$ cat src/rtl/hazard_stall_ctrl.sv
// Stall/flush/halt control for PC, IF_ID, ID_EX and EX_MEM registers.
// Optional stall-cycle counter built only when STALL_COUNT_EN is defined.
module hazard_stall_ctrl #(
  parameter int LOAD_STALL_CYCLES = 1,
  parameter int REG_ADDR_W        = 4
) (
  input  logic                  clk,
  input  logic                  rst,
  input  logic                  idex_memtoreg,
  input  logic                  idex_regwrite,
  input  logic [REG_ADDR_W-1:0] idex_rd,
  input  logic [REG_ADDR_W-1:0] ifid_rs,
  input  logic [REG_ADDR_W-1:0] ifid_rt,
  input  logic                  ifid_uses_rs,
  input  logic                  ifid_uses_rt,
  input  logic                  branch_taken,
  input  logic                  halt_id,
  input  logic                  mem_busy,
  output logic                  pc_wen,
  output logic                  ifid_wen,
  output logic                  ifid_flush,
  output logic                  idex_wen,
  output logic                  idex_flush,
  output logic                  exmem_wen,
  output logic                  halted,
  output logic [15:0]           stall_cnt
);

  typedef enum logic [1:0] {
    RUN      = 2'd0,
    LU_STALL = 2'd1,
    HALT     = 2'd2
  } state_t;

  localparam logic [2:0] LU_INIT = 3'(LOAD_STALL_CYCLES - 1);
  localparam bit         LU_MULTI = (LOAD_STALL_CYCLES > 1);

  state_t     state, state_nx;
  logic [2:0] lu_cnt, lu_cnt_nx;
  logic       hz;
  logic       rs_hit, rt_hit;

  logic c_frz, c_br, c_hlt_st, c_lu, c_hlt_in, c_ld, c_go;

  logic pc_w, ifid_w, ifid_f, idex_w, idex_f, exmem_w;

  assign rs_hit = ifid_uses_rs && (ifid_rs == idex_rd);
  assign rt_hit = ifid_uses_rt && (ifid_rt == idex_rd);
  assign hz = idex_memtoreg && idex_regwrite
           && (idex_rd != '0) && (rs_hit || rt_hit);

  // Mutually exclusive decode terms, priority folded in.
  assign c_frz    = mem_busy;
  assign c_br     = !mem_busy && branch_taken
                 && (state == RUN || state == LU_STALL);
  assign c_hlt_st = !mem_busy && (state == HALT);
  assign c_lu     = !mem_busy && !branch_taken
                 && (state == LU_STALL);
  assign c_hlt_in = !mem_busy && !branch_taken
                 && (state == RUN) && halt_id;
  assign c_ld     = !mem_busy && !branch_taken
                 && (state == RUN) && !halt_id && hz;
  assign c_go     = !mem_busy && !branch_taken
                 && (state == RUN) && !halt_id && !hz;

  always_comb begin
    state_nx  = state;
    lu_cnt_nx = lu_cnt;
    pc_w      = 1'b0;
    ifid_w    = 1'b0;
    ifid_f    = 1'b0;
    idex_w    = 1'b0;
    idex_f    = 1'b0;
    exmem_w   = 1'b0;
    unique case (1'b1)
      c_frz: begin
      end
      c_br: begin
        pc_w      = 1'b1;
        ifid_w    = 1'b1;
        ifid_f    = 1'b1;
        idex_w    = 1'b1;
        idex_f    = 1'b1;
        exmem_w   = 1'b1;
        state_nx  = RUN;
        lu_cnt_nx = 3'd0;
      end
      c_hlt_st: begin
        idex_w  = 1'b1;
        idex_f  = 1'b1;
        exmem_w = 1'b1;
      end
      c_lu: begin
        idex_w  = 1'b1;
        idex_f  = 1'b1;
        exmem_w = 1'b1;
        if (lu_cnt <= 3'd1) begin
          state_nx  = RUN;
          lu_cnt_nx = 3'd0;
        end else begin
          lu_cnt_nx = lu_cnt - 3'd1;
        end
      end
      c_hlt_in: begin
        idex_w   = 1'b1;
        idex_f   = 1'b1;
        exmem_w  = 1'b1;
        state_nx = HALT;
      end
      c_ld: begin
        idex_w  = 1'b1;
        idex_f  = 1'b1;
        exmem_w = 1'b1;
        if (LU_MULTI) begin
          state_nx  = LU_STALL;
          lu_cnt_nx = LU_INIT;
        end
      end
      c_go: begin
        pc_w    = 1'b1;
        ifid_w  = 1'b1;
        idex_w  = 1'b1;
        exmem_w = 1'b1;
      end
      default: begin
        state_nx  = RUN;
        lu_cnt_nx = 3'd0;
      end
    endcase
  end

  always_ff @(posedge clk or negedge rst) begin
    if (!rst) begin
      state  <= RUN;
      lu_cnt <= 3'd0;
    end else begin
      state  <= state_nx;
      lu_cnt <= lu_cnt_nx;
    end
  end

  // Held in reset, every register stays loaded-disabled.
  assign pc_wen     = rst && pc_w;
  assign ifid_wen   = rst && ifid_w;
  assign ifid_flush = rst && ifid_f;
  assign idex_wen   = rst && idex_w;
  assign idex_flush = rst && idex_f;
  assign exmem_wen  = rst && exmem_w;
  assign halted     = rst && (state == HALT);

`ifdef STALL_COUNT_EN
  logic [15:0] cnt_q;
  logic        cnt_inc;

  assign cnt_inc = !pc_w && (state != HALT);

  always_ff @(posedge clk or negedge rst) begin
    if (!rst) begin
      cnt_q <= 16'h0000;
    end else if (cnt_inc && cnt_q != 16'hFFFF) begin
      cnt_q <= cnt_q + 16'd1;
    end
  end

  assign stall_cnt = cnt_q;
`else
  assign stall_cnt = 16'h0000;
`endif

endmodule

$ cat config.mk
export PLATFORM = ihp-sg13g2
export DESIGN_NAME = hazard_stall_ctrl
export DESIGN_NICKNAME = d
export VERILOG_FILES = /design/src/rtl/hazard_stall_ctrl.sv
export SDC_FILE = /design/constraint.sdc
export NUM_CORES = 1
export LEC_CHECK = 0
export BUFFER_PORTS_ARGS = -buffer_cell sg13g2_buf_2
export CAP_MARGIN = 0
export CORE_AREA = 18 18 81 84
export CTS_CLUSTER_SIZE = 8
export DETAILED_ROUTE_END_ITERATION = 12
export DIE_AREA = 0 0 99 102
export PLACE_DENSITY = 0.48
export SYNTH_ARGS = -nofsm -noshare
export SYNTH_HDL_FRONTEND = slang
export SYNTH_SLANG_ARGS = --single-unit
export TNS_END_PERCENT = 10
$ cat constraint.sdc
create_clock -name clk -period 0.8 [get_ports clk]
set_clock_uncertainty 0.2 [all_clocks]
set_input_delay 0.04 -clock clk [delete_from_list [all_inputs] [get_ports clk]]
set_output_delay 0.04 -clock clk [all_outputs]
set_load 0.01 [all_outputs]
Word-level counts from Yosys, hierarchy flattened --
Cells that the tools add are included.
Operators by class: add/sub/neg operators 1, multiply operators 0, div/mod/pow operators 0, $lt $le $gt $ge 1, equality and inequality tests 11, shift operators 0, mux-type cells 35, bitwise operators 1, reductions and logical operators 30
Operators by type and width (number):
- 2-to-1 mux 1 bit | 21
- 2-to-1 mux 3 bit | 7
- logical AND 1 bit | 20
- 2-to-1 mux 2 bit | 7
- AND reduction 5 bit | 2
- != test 3 bit, second input constant | 3
- == test 4 bit | 2
- != test 4 bit, second input constant | 2
- logical NOT 1 bit | 4
- nonzero test 4 bit | 1
- less-or-equal comparator 3 x 1 -> 1 bit, second input constant | 1
- != test 3 x 2 -> 1 bit, second input constant | 1
- subtractor 3 x 1 -> 3 bit, second input constant | 1
- == test 2 x 1 -> 1 bit, second input constant | 1
- == test 2 bit, second input constant | 1
- logical NOT 2 bit | 1
- logical OR 1 bit | 2
- != test 2 bit, second input constant | 1
- inverter 1 bit | 1
Word-level totals: register bits after elaboration 5, bits in latches 0, bits in writable memories 0, ROM bits 0, input port bits 21, logic and storage cells 81, memories kept 0

Longest topological paths before layout --
Gate-level depths: netlist of the first run.
depth in word-level cells 14, depth in mapped cells 5

Worst setup path after synthesis of the first run --
Ideal clock, no wire load.
path type reg-to-output, from reg state[1], to out pc_wen, data arrival time 0.609 ns, required time 0.560 ns, path slack -0.049 ns, cell stages (with the launch flop) 4, path buffers 1, cell sequence dfrbpq_1 nor3_1 a21o_1 buf_1
On the way: cells in the longest elaborated chain, start to end 12, elaborated cells on any way between the ends 20, those cells by class eq/ne (2); mux (7); reduce/logical (11)
Ends and longest elaborated chain:
- start, declared | line 38 | state_t state, state_nx;
- start signal, assigned | line 137 | state <= state_nx;
- logical NOT 2 bit
- logical AND 1 bit | line 60, 62, 64
- logical AND 1 bit | line 62, 64
- logical AND 1 bit | line 64 | && (state == RUN) && !halt_id && !hz;
- 2-to-1 mux 1 bit (5 in a row)
- 2-to-1 mux 1 bit (*) (2 in a row)
- logical AND 1 bit (*)
- end, declared | line 19 | output logic pc_wen,
Mark *: on every way between the ends. The rest lies on a longest branch, timed or not.

Worst setup path after layout of the first run --
from in idex_rd[0], to out pc_wen
On the way: cells in the longest elaborated chain, start to end 14, elaborated cells on any way between the ends 19, those cells by class eq/ne (2); mux (7); reduce/logical (10)
Ends and longest elaborated chain:
- start, declared | line 11 | input logic [REG_ADDR_W-1:0] idex_rd,
- == test 4 bit, on equally long branches | line 47, 48
- logical AND 1 bit, on equally long branches | line 47, 48
- logical OR 1 bit | line 50 | && (idex_rd != '0) && (rs_hit || rt_hit);
- logical AND 1 bit (*) | line 50
- logical NOT 1 bit | line 64
- logical AND 1 bit | line 64
- 2-to-1 mux 1 bit | line 75 | unique case (1'b1)
- 2-to-1 mux 1 bit (*) (6 in a row) | line 75
- logical AND 1 bit (*) | line 143 | assign pc_wen = rst && pc_w;
Marks and branches as above.

==> flow_summary.yaml, run 1 <==
detailed_routing:
  wl_per_cell_um: 22.68
  dr_total_vias: 285
  vias_per_cell: 3.800
  wirelength_um: 1701
  drc: 0
  postRouteAntennaNets: 0
  first_pass_iters: 2
  first_iter_violations: 3
pwr:
  p_per_area_nw_per_um2: 225.3
  seq_power_share_pct: 33.5
  ir_worst_vdd_mv: 0.3667
  p_comb_share_pct: 66.4
  p_int_uw: 126.5
  power_leader: "combinational logic"
  seq_power_uw: 61.1
  power.leakage_uw: 0.1994
  pg_comb_uw: 121
  switching_share_pct: 30.53
  power_switching_uw: 55.66
clock_network:
  holdBufCountCts: 0
  path_clk_slew_ps: 0
  clock_latency_ps: 0
  cts_setup_buffers: 0
sta:
  drv_fanout: 0
  hold_viol_final: 0
  min_period_ps: 930.2
  setup_viol: 3
  tightest_slew_ps: 134.3
  rsz0062_at_grt: "yes"
  relSlewSlack_pct: 94.65
  finalCritPeriodShare_pct: 116.3
  worst_slack_ps: -130.2
  maxSlewViolCount: 0
  max_freq_mhz: 1075
die:
  start_util_pct: 12.26
  pin_count: 44
  fp.dieH_um: 102
  taps: 0
  rows: 17
  core-area_um2: 4010
  fp.dieW_um: 99
  die_area_um2: 10100
finish:
  largest_reg_flops: 1
  drive_gt1_share_pct: 38.67
  nets: 98
  final_cell_mix: "buf_2, tielo, xor2_1"
  diodes: 0
  area_growth_pct: 64.58
  top_register: "state"
  post-route-util_pct: 20.18
  fillers: 314
  fin_cells: 75
  final_common_cell: "buf_2"
  top_regs: "state (1)"
setup_path:
  ff2ff_path_depth: 2
  cp_slowest_cell: "nor4_2"
  rrSetupSlack_ps: 110
  crit_path_max_incr_delay_ps: 150
  required_ps: 560
  r2r-start: "state[1]$_DFFE_PN0P_"
  path_delay_family: "compound AO/OA/AOI/OAI gates"
  path_buf_inv: 2
  end_kind: "output pin"
  cp.arrival_ps: 690
  path_cells: "buf_16 -> nor4_2 -> nor4_1 -> a22oi_1 -> a21o_1 -> buf_2"
  worst-setup-path-type: "primary input to output pin"
  critPathLaunchType: "primary input"
  reg2reg_to: "state[1]$_DFFE_PN0P_"
  cp_max_fo: 3
global_route:
  antenna_found_initial: 0
  grt_pass1_vias: 337
  grt_first_pass_wirelength_um: 2476
  grt.total_usage_pct: 2.180
  grt_start_max_net_pins: 5
  gr-total-overflow: 0
synthesis:
  yosysSeqAreaShare_pct: 9.964
  ys_warn_count: 1
  netlist_area_um2: 491.7
  syn_avg_cell_area_um2: 10.24
  synth.ff_latch_count: 1
  yosysUniqueCellTypes: 15
  syn_inst: 48
placement:
  dpl.hpwl_um: 1593
  dp.cells: 75
  gp_congestion: 0.4763
  port_buffers: 27
job:
  max-cap-violations: 0
status:
  status: "finished with violations"
  violations: "setup timing"
hold_path:
  hold_class: "primary input to async pin"
==> what timing repair did <==
item                                   CTS  global route
setup endpoints to repair                3             3
endpoints found under the hold margin    0             0
gates resized for setup                  4             0
pin swaps                                4             0
==> power groups by stage <==
stage	logic (µW)	registers, µW	clock network (µW)
global route	133	61.2	0
floorplan	63.2	61.2	0
detailed placement	104	61.2	0
global placement	103	61.2	0
CTS	119	61.2	0
==> worst max-delay path by stage <==
stage | start | endpoint | cells after the start
finish | idex_rd[0] | pc_wen | 6
global route | idex_rd[0] | ifid_wen | 6
CTS | idex_rd[0] | pc_wen | 6
detailed placement | idex_rd[2] | pc_wen | 6
global placement | idex_rd[2] | ifid_wen | 6
floorplan | idex_regwrite | pc_wen | 5
==> worst reg2reg max path, stage delays in order (launching register included) <==
cell      delay, ps
dfrbpq_1        190
buf_1            80
a21o_1          100
==> final cells by class <==
class,instances,area [µm²],area share (%)
repair buffers,30,332.0,41.03
inverters,4,21.77,2.691
flip-flops and latches,1,48.99,6.054
multi-input cells,24,290.3,35.87
tie cells,16,116.1,14.35
==> cells by family after synthesis <==
group                  share of synthesized area (%)
AO/OA/AOI/OAI                                  9.218
buffers and inverters                          31.00
XOR/XNOR                                       23.62
other                                          1.476
flip-flops                                     9.964
AND/OR/NAND/NOR                                24.73
==> cells in the mapped netlist <==
master / number / area share [%]
tielo: 1 / 1.5
and2_1: 1 / 1.8
nor4_1: 2 / 4.4
a21o_1: 2 / 5.2
buf_1: 18 / 27
dfrbpq_1: 1 / 10
nand2b_1: 1 / 1.8
inv_1: 4 / 4.4
nor3_1: 5 / 9.2
nor4_2: 1 / 4.4
a21oi_1: 1 / 1.8
a22oi_1: 1 / 2.2
xor2_1: 8 / 24
nor2_1: 1 / 1.5
nand2_1: 1 / 1.5
==> layer usage <==
layer / vias to the layer above / global-route usage [%] / wire length (µm)
Metal1: 176 / - / -
Metal2: 109 / 6.065 / 1090
Metal3: 0 / 2.973 / 611
Metal4: 0 / 0 / 0
Metal5: - / 0 / 0
==> per-stage QoR <==
| stage | setup slack, ps | hold WS (ps) | total power, µW | instance area, µm² | TNS [ps] |
|---|---|---|---|---|---|
| after detailed placement | -174.0 | 16.38 | 164.7 | 743.9 | -480.5 |
| after global routing | -202.2 | 25.68 | 194.0 | 809.2 | -555.5 |
| after global placement | -167.0 | 14.51 | 163.8 | 743.9 | -457.0 |
| after CTS | -153.5 | 16.38 | 179.7 | 809.2 | -419.0 |
| after floorplan | -25.08 | -62.99 | 124.4 | 609.6 | -25.08 |
| final | -130.2 | 14.12 | 182.3 | 809.2 | -353.0 |
No activity file was read; power rests on OpenSTA's default activity.
==> run 2: changes to the inputs <==
==> constraint.sdc (replaced) <==
create_clock -name clk -period 0.8 [get_ports clk]
set_clock_uncertainty 0.2 [all_clocks]
set_input_delay 0.04 -clock clk [delete_from_list [all_inputs] [get_ports clk]]
set_output_delay 0.04 -clock clk [all_outputs]
set_load 0.005 [all_outputs]
==> flow_summary.yaml, run 2 (same netlist as run 1, synthesis figures left out) <==
pwr:
  seq_power_uw: 61.1
  p_comb_share_pct: 61.5
  switching_share_pct: 29.79
  ir_worst_vdd_mv: 0.4321
  power_switching_uw: 47.49
  power_leader: "combinational logic"
  seq_power_share_pct: 38.4
  pg_comb_uw: 98.1
  p_per_area_nw_per_um2: 218.6
  power.leakage_uw: 0.2052
  p_int_uw: 111.7
sta:
  finalSetupTns_ps: -354.7
  finalCritPeriodShare_pct: 116.9
  hold_viol_final: 0
  max_freq_mhz: 1069
  tightest_slew_ps: 132.0
  relSlewSlack_pct: 94.73
  setup_viol: 3
  hold_ws_ps: 13.77
  maxSlewViolCount: 0
  worst_slack_ps: -135.6
  min_period_ps: 935.6
  drv_fanout: 0
  rsz0062_at_grt: "yes"
placement:
  gp_congestion: 0.5092
  dpl.hpwl_um: 1642
  port_buffers: 27
setup_path:
  crit_path_max_incr_delay_ps: 160
  rrSetupSlack_ps: 180
  path_common_cell: "buf_2"
  required_ps: 560
  path_cells: "buf_2 -> nor4_2 -> nor4_1 -> a22oi_1 -> a21o_1 -> buf_2"
  cp.arrival_ps: 700
  worst-setup-path-type: "primary input to output pin"
  cp_max_fo: 3
  end_kind: "output pin"
  cp_slowest_cell: "nor4_2"
  critPathLaunchType: "primary input"
  ff2ff_path_depth: 1
job:
  max-cap-violations: 0
die:
  pin_count: 44
  rows: 17
  taps: 0
  fp.dieW_um: 99
  fp.dieH_um: 102
  start_util_pct: 12.26
  die_area_um2: 10100
  core-area_um2: 4010
finish:
  top_register: "state"
  largest_reg_flops: 1
  final_common_cell: "buf_2"
  drive_gt1_share_pct: 39.73
  diodes: 0
  nets: 96
  top_regs: "state (1)"
  area_growth_pct: 48.34
  final_cell_mix: "buf_2, tielo, xor2_1"
clock_network:
  path_clk_slew_ps: 0
  clock_latency_ps: 0
  holdBufCountCts: 0
status:
  violations: "setup timing"
  status: "finished with violations"
global_route:
  grt_pass1_vias: 351
  grt_first_pass_wirelength_um: 2397
  gr-total-overflow: 0
  grt.total_usage_pct: 2.149
  antenna_found_initial: 0
  grt_start_max_net_pins: 6
detailed_routing:
  dr_total_vias: 288
  vias_per_cell: 3.945
  first_pass_iters: 2
  wl_per_cell_um: 23.53
  drc: 0
  first_iter_violations: 21
  postRouteAntennaNets: 0
  wirelength_um: 1718
hold_path:
  hold_class: "primary input to async pin"
[run 2: changes by cell type in the layout (fill, tap and decap cells not counted), sizes merged]
cell  previous run  this run
buf             30        28
[run 2: through the flow]
step / utilization, % / power [µW] / std cells / setup slack [ps] / cell area, µm²
2_1_floorplan: - / 114.6 / 63 / 11.11 / 600.6
5_1_grt: 18.19 / 171.8 / 73 / -187.9 / 729.4
4_1_cts: 18.19 / 156.9 / 73 / -146.7 / 729.4
3_3_place_gp: 18.01 / 153.4 / 73 / -144.2 / 722.1
6_report: 18.19 / 159.4 / 73 / -135.6 / 729.4
3_5_place_dp: 18.01 / 154.6 / 73 / -153.9 / 722.1
[run 2: power by group through the flow]
stage | combinational [µW] | clock, µW | sequential (µW)
after floorplan | 53.4 | 0 | 61.1
after global placement | 92.2 | 0 | 61.2
after detailed placement | 93.5 | 0 | 61.2
after CTS | 95.8 | 0 | 61.2
after global routing | 111 | 0 | 61.2
[run 2: metal layers]
metal   GRT usage (%)  up-vias  wire length (µm)
Metal1              -      172                 -
Metal3          3.790        0               862
Metal5              0        -                 0
Metal4              0        0                 0
Metal2          4.890      116               855
[run 2: repair_timing]
| action | CTS | global route |
|---|---|---|
| setup buffers | 0 | 0 |
| resized for setup | 1 | 0 |
| setup endpoints to repair | 3 | 3 |
| pin swaps | 1 | 1 |
[run 2: path summary, 6_finish.rpt]
path	startpoint	end
hold / removal	rst	state[1]$_DFFE_PN0P_
max in group asynchronous	rst	state[1]$_DFFE_PN0P_
min in group clk	halt_id	state[1]$_DFFE_PN0P_
setup reg to reg	state[1]$_DFFE_PN0P_	state[1]$_DFFE_PN0P_
setup / recovery	idex_rd[2]	pc_wen
hold reg to reg	state[1]$_DFFE_PN0P_	state[1]$_DFFE_PN0P_
[run 2: worst max-delay path: cells and delay by family]
kind            cells  cell delay [ps]
compound gates      2              250
simple gates        2              240
buf+inv             2              160
[run 2: layout make-up]
class / instances / area, µm²
fill: 306 / 3280
multi-input combinational: 24 / 290.3
timing repair buffer: 28 / 252.2
tie: 16 / 116.1
sequential: 1 / 48.99
inverter: 4 / 21.77
==> run 3: changes to the inputs <==
--- a/config.mk
+++ b/config.mk
@@ -11,7 +11,7 @@
 export CTS_CLUSTER_SIZE = 8
 export DETAILED_ROUTE_END_ITERATION = 12
 export DIE_AREA = 0 0 99 102
-export PLACE_DENSITY = 0.48
+export PLACE_DENSITY = 0.47
 export SYNTH_ARGS = -nofsm -noshare
 export SYNTH_HDL_FRONTEND = slang
 export SYNTH_SLANG_ARGS = --single-unit
==> constraint.sdc (replaced) <==
create_clock -name clk -period 1.2 [get_ports clk]
set_clock_uncertainty 0.2 [all_clocks]
set_input_delay 0.06 -clock clk [delete_from_list [all_inputs] [get_ports clk]]
set_output_delay 0.06 -clock clk [all_outputs]
set_load 0.005 [all_outputs]
==> flow_summary.yaml, run 3 (same netlist as run 1, synthesis figures left out) <==
finish:
  fillers: 319
  final_common_cell: "buf_2"
  nets: 95
  ff_latch_area_um2: 48.99
  largest_reg_flops: 1
  top_register: "state"
  drive_gt1_share_pct: 38.89
  top_regs: "state (1)"
  multi_input_area_um2: 283.0
  final_cell_mix: "buf_2, tielo, xor2_1"
  area_growth_pct: 45.39
  diodes: 0
detailed_routing:
  wirelength_um: 1744
  drc: 0
  first_iter_violations: 8
  wl_metal2_um: 975
  dr.max_layer_used: "Metal3"
  vias_per_cell: 3.972
  wl_per_cell_um: 24.22
  metal4_length_um: 0
  first_pass_iters: 2
  dr_total_vias: 286
  wl_metal3_um: 769
  postRouteAntennaNets: 0
pwr:
  power_switching_uw: 29.77
  p_int_uw: 73.57
  power.leakage_uw: 0.2038
  pg_comb_uw: 62.6
  p_comb_share_pct: 60.4
  ir_worst_vdd_mv: 0.2693
  seq_power_uw: 40.8
  p_per_area_nw_per_um2: 144.8
  switching_share_pct: 28.75
  seq_power_share_pct: 39.4
  power_leader: "combinational logic"
sta:
  maxSlewViolCount: 0
  hold_ws_ps: 38.09
  max_freq_mhz: 1016
  drv_fanout: 0
  finalSetupTns_ps: 0
  hold_viol_final: 0
  worst_slack_ps: 216.0
  tightest_slew_ps: 137.4
  finalCritPeriodShare_pct: 82.00
  min_period_ps: 984.0
  relSlewSlack_pct: 94.52
  rsz0062_at_grt: "no"
  setup_viol: 0
setup_path:
  cp.arrival_ps: 720
  end_kind: "output pin"
  required_ps: 940
  cp_max_fo: 3
  worst-setup-path-type: "primary input to output pin"
  critPathLaunchType: "primary input"
die:
  rows: 17
  fp.dieH_um: 102
  taps: 0
  pin_count: 44
  die_area_um2: 10100
  fp.dieW_um: 99
  start_util_pct: 12.26
  core-area_um2: 4010
placement:
  port_buffers: 27
  dpl.hpwl_um: 1673
  dp_slack_ps: 210.4
  gp_congestion: 0.4887
clock_network:
  cts_setup_buffers: 0
  holdBufCountCts: 0
  clock_latency_ps: 0
  path_clk_slew_ps: 0
  ctsResizeCount: 0
global_route:
  grt_pass1_vias: 320
  gr-total-overflow: 0
  grt_first_pass_wirelength_um: 2412
  grt.total_usage_pct: 2.201
  antenna_found_initial: 0
  grt_start_max_net_pins: 6
job:
  max-cap-violations: 0
status:
  status: "completed"
hold_path:
  hold_class: "primary input to async pin"
## run 3: changes by cell type in the layout (fill, tap and decap cells not counted), sizes merged
cell	delta
buf	-1
## run 3: path summary, 6_finish.rpt
check | start | endpoint | slack [ps] | cells past startpoint
max in group asynchronous | rst | state[1]$_DFFE_PN0P_ | 740 | 1
worst max-delay path | idex_rd[0] | pc_wen | 220 | 6
min in group clk | halt_id | state[1]$_DFFE_PN0P_ | 70 | 2
worst min register to register | state[1]$_DFFE_PN0P_ | state[1]$_DFFE_PN0P_ | 120 | 1
worst max register to register | state[1]$_DFFE_PN0P_ | state[1]$_DFFE_PN0P_ | 570 | 1
worst min-delay path | rst | state[1]$_DFFE_PN0P_ | 40 | 1
## run 3: cell type report
type | instances | share of cell area, %
inverters | 4 | 3.046
flip-flops and latches | 1 | 6.853
tie cells | 16 | 16.24
repair buffers | 27 | 34.26
multi-input cells | 24 | 39.59
## run 3: metal layers
layer,vias up,global-route usage [%]
Metal5,-,0
Metal4,0,0
Metal3,0,3.122
Metal2,116,5.971
Metal1,170,-
## run 3: stage by stage
| step | total power [µW] | cell area [µm²] | util (%) | cells |
|---|---|---|---|---|
| after floorplan | 76.38 | 600.6 | - | 63 |
| after global placement | 101.5 | 714.9 | 17.83 | 72 |
| after detailed placement | 102.0 | 714.9 | 17.83 | 72 |
| after CTS | 102.1 | 714.9 | 17.83 | 72 |
| after global routing | 111.8 | 714.9 | 17.83 | 72 |
| final | 103.5 | 714.9 | 17.83 | 72 |
## run 3: power by group through the flow
stage | clock network [µW] | logic [µW] | registers (µW)
after floorplan | 0 | 35.6 | 40.8
after CTS | 0 | 61.4 | 40.8
after global routing | 0 | 71.1 | 40.8
after global placement | 0 | 60.8 | 40.8
after detailed placement | 0 | 61.3 | 40.8
## run 3: worst max-delay path: stages
cell and delay (ps):
buf_2 80, nor4_2 160, nor4_1 70, a22oi_1 130, a21o_1 150, buf_2 80
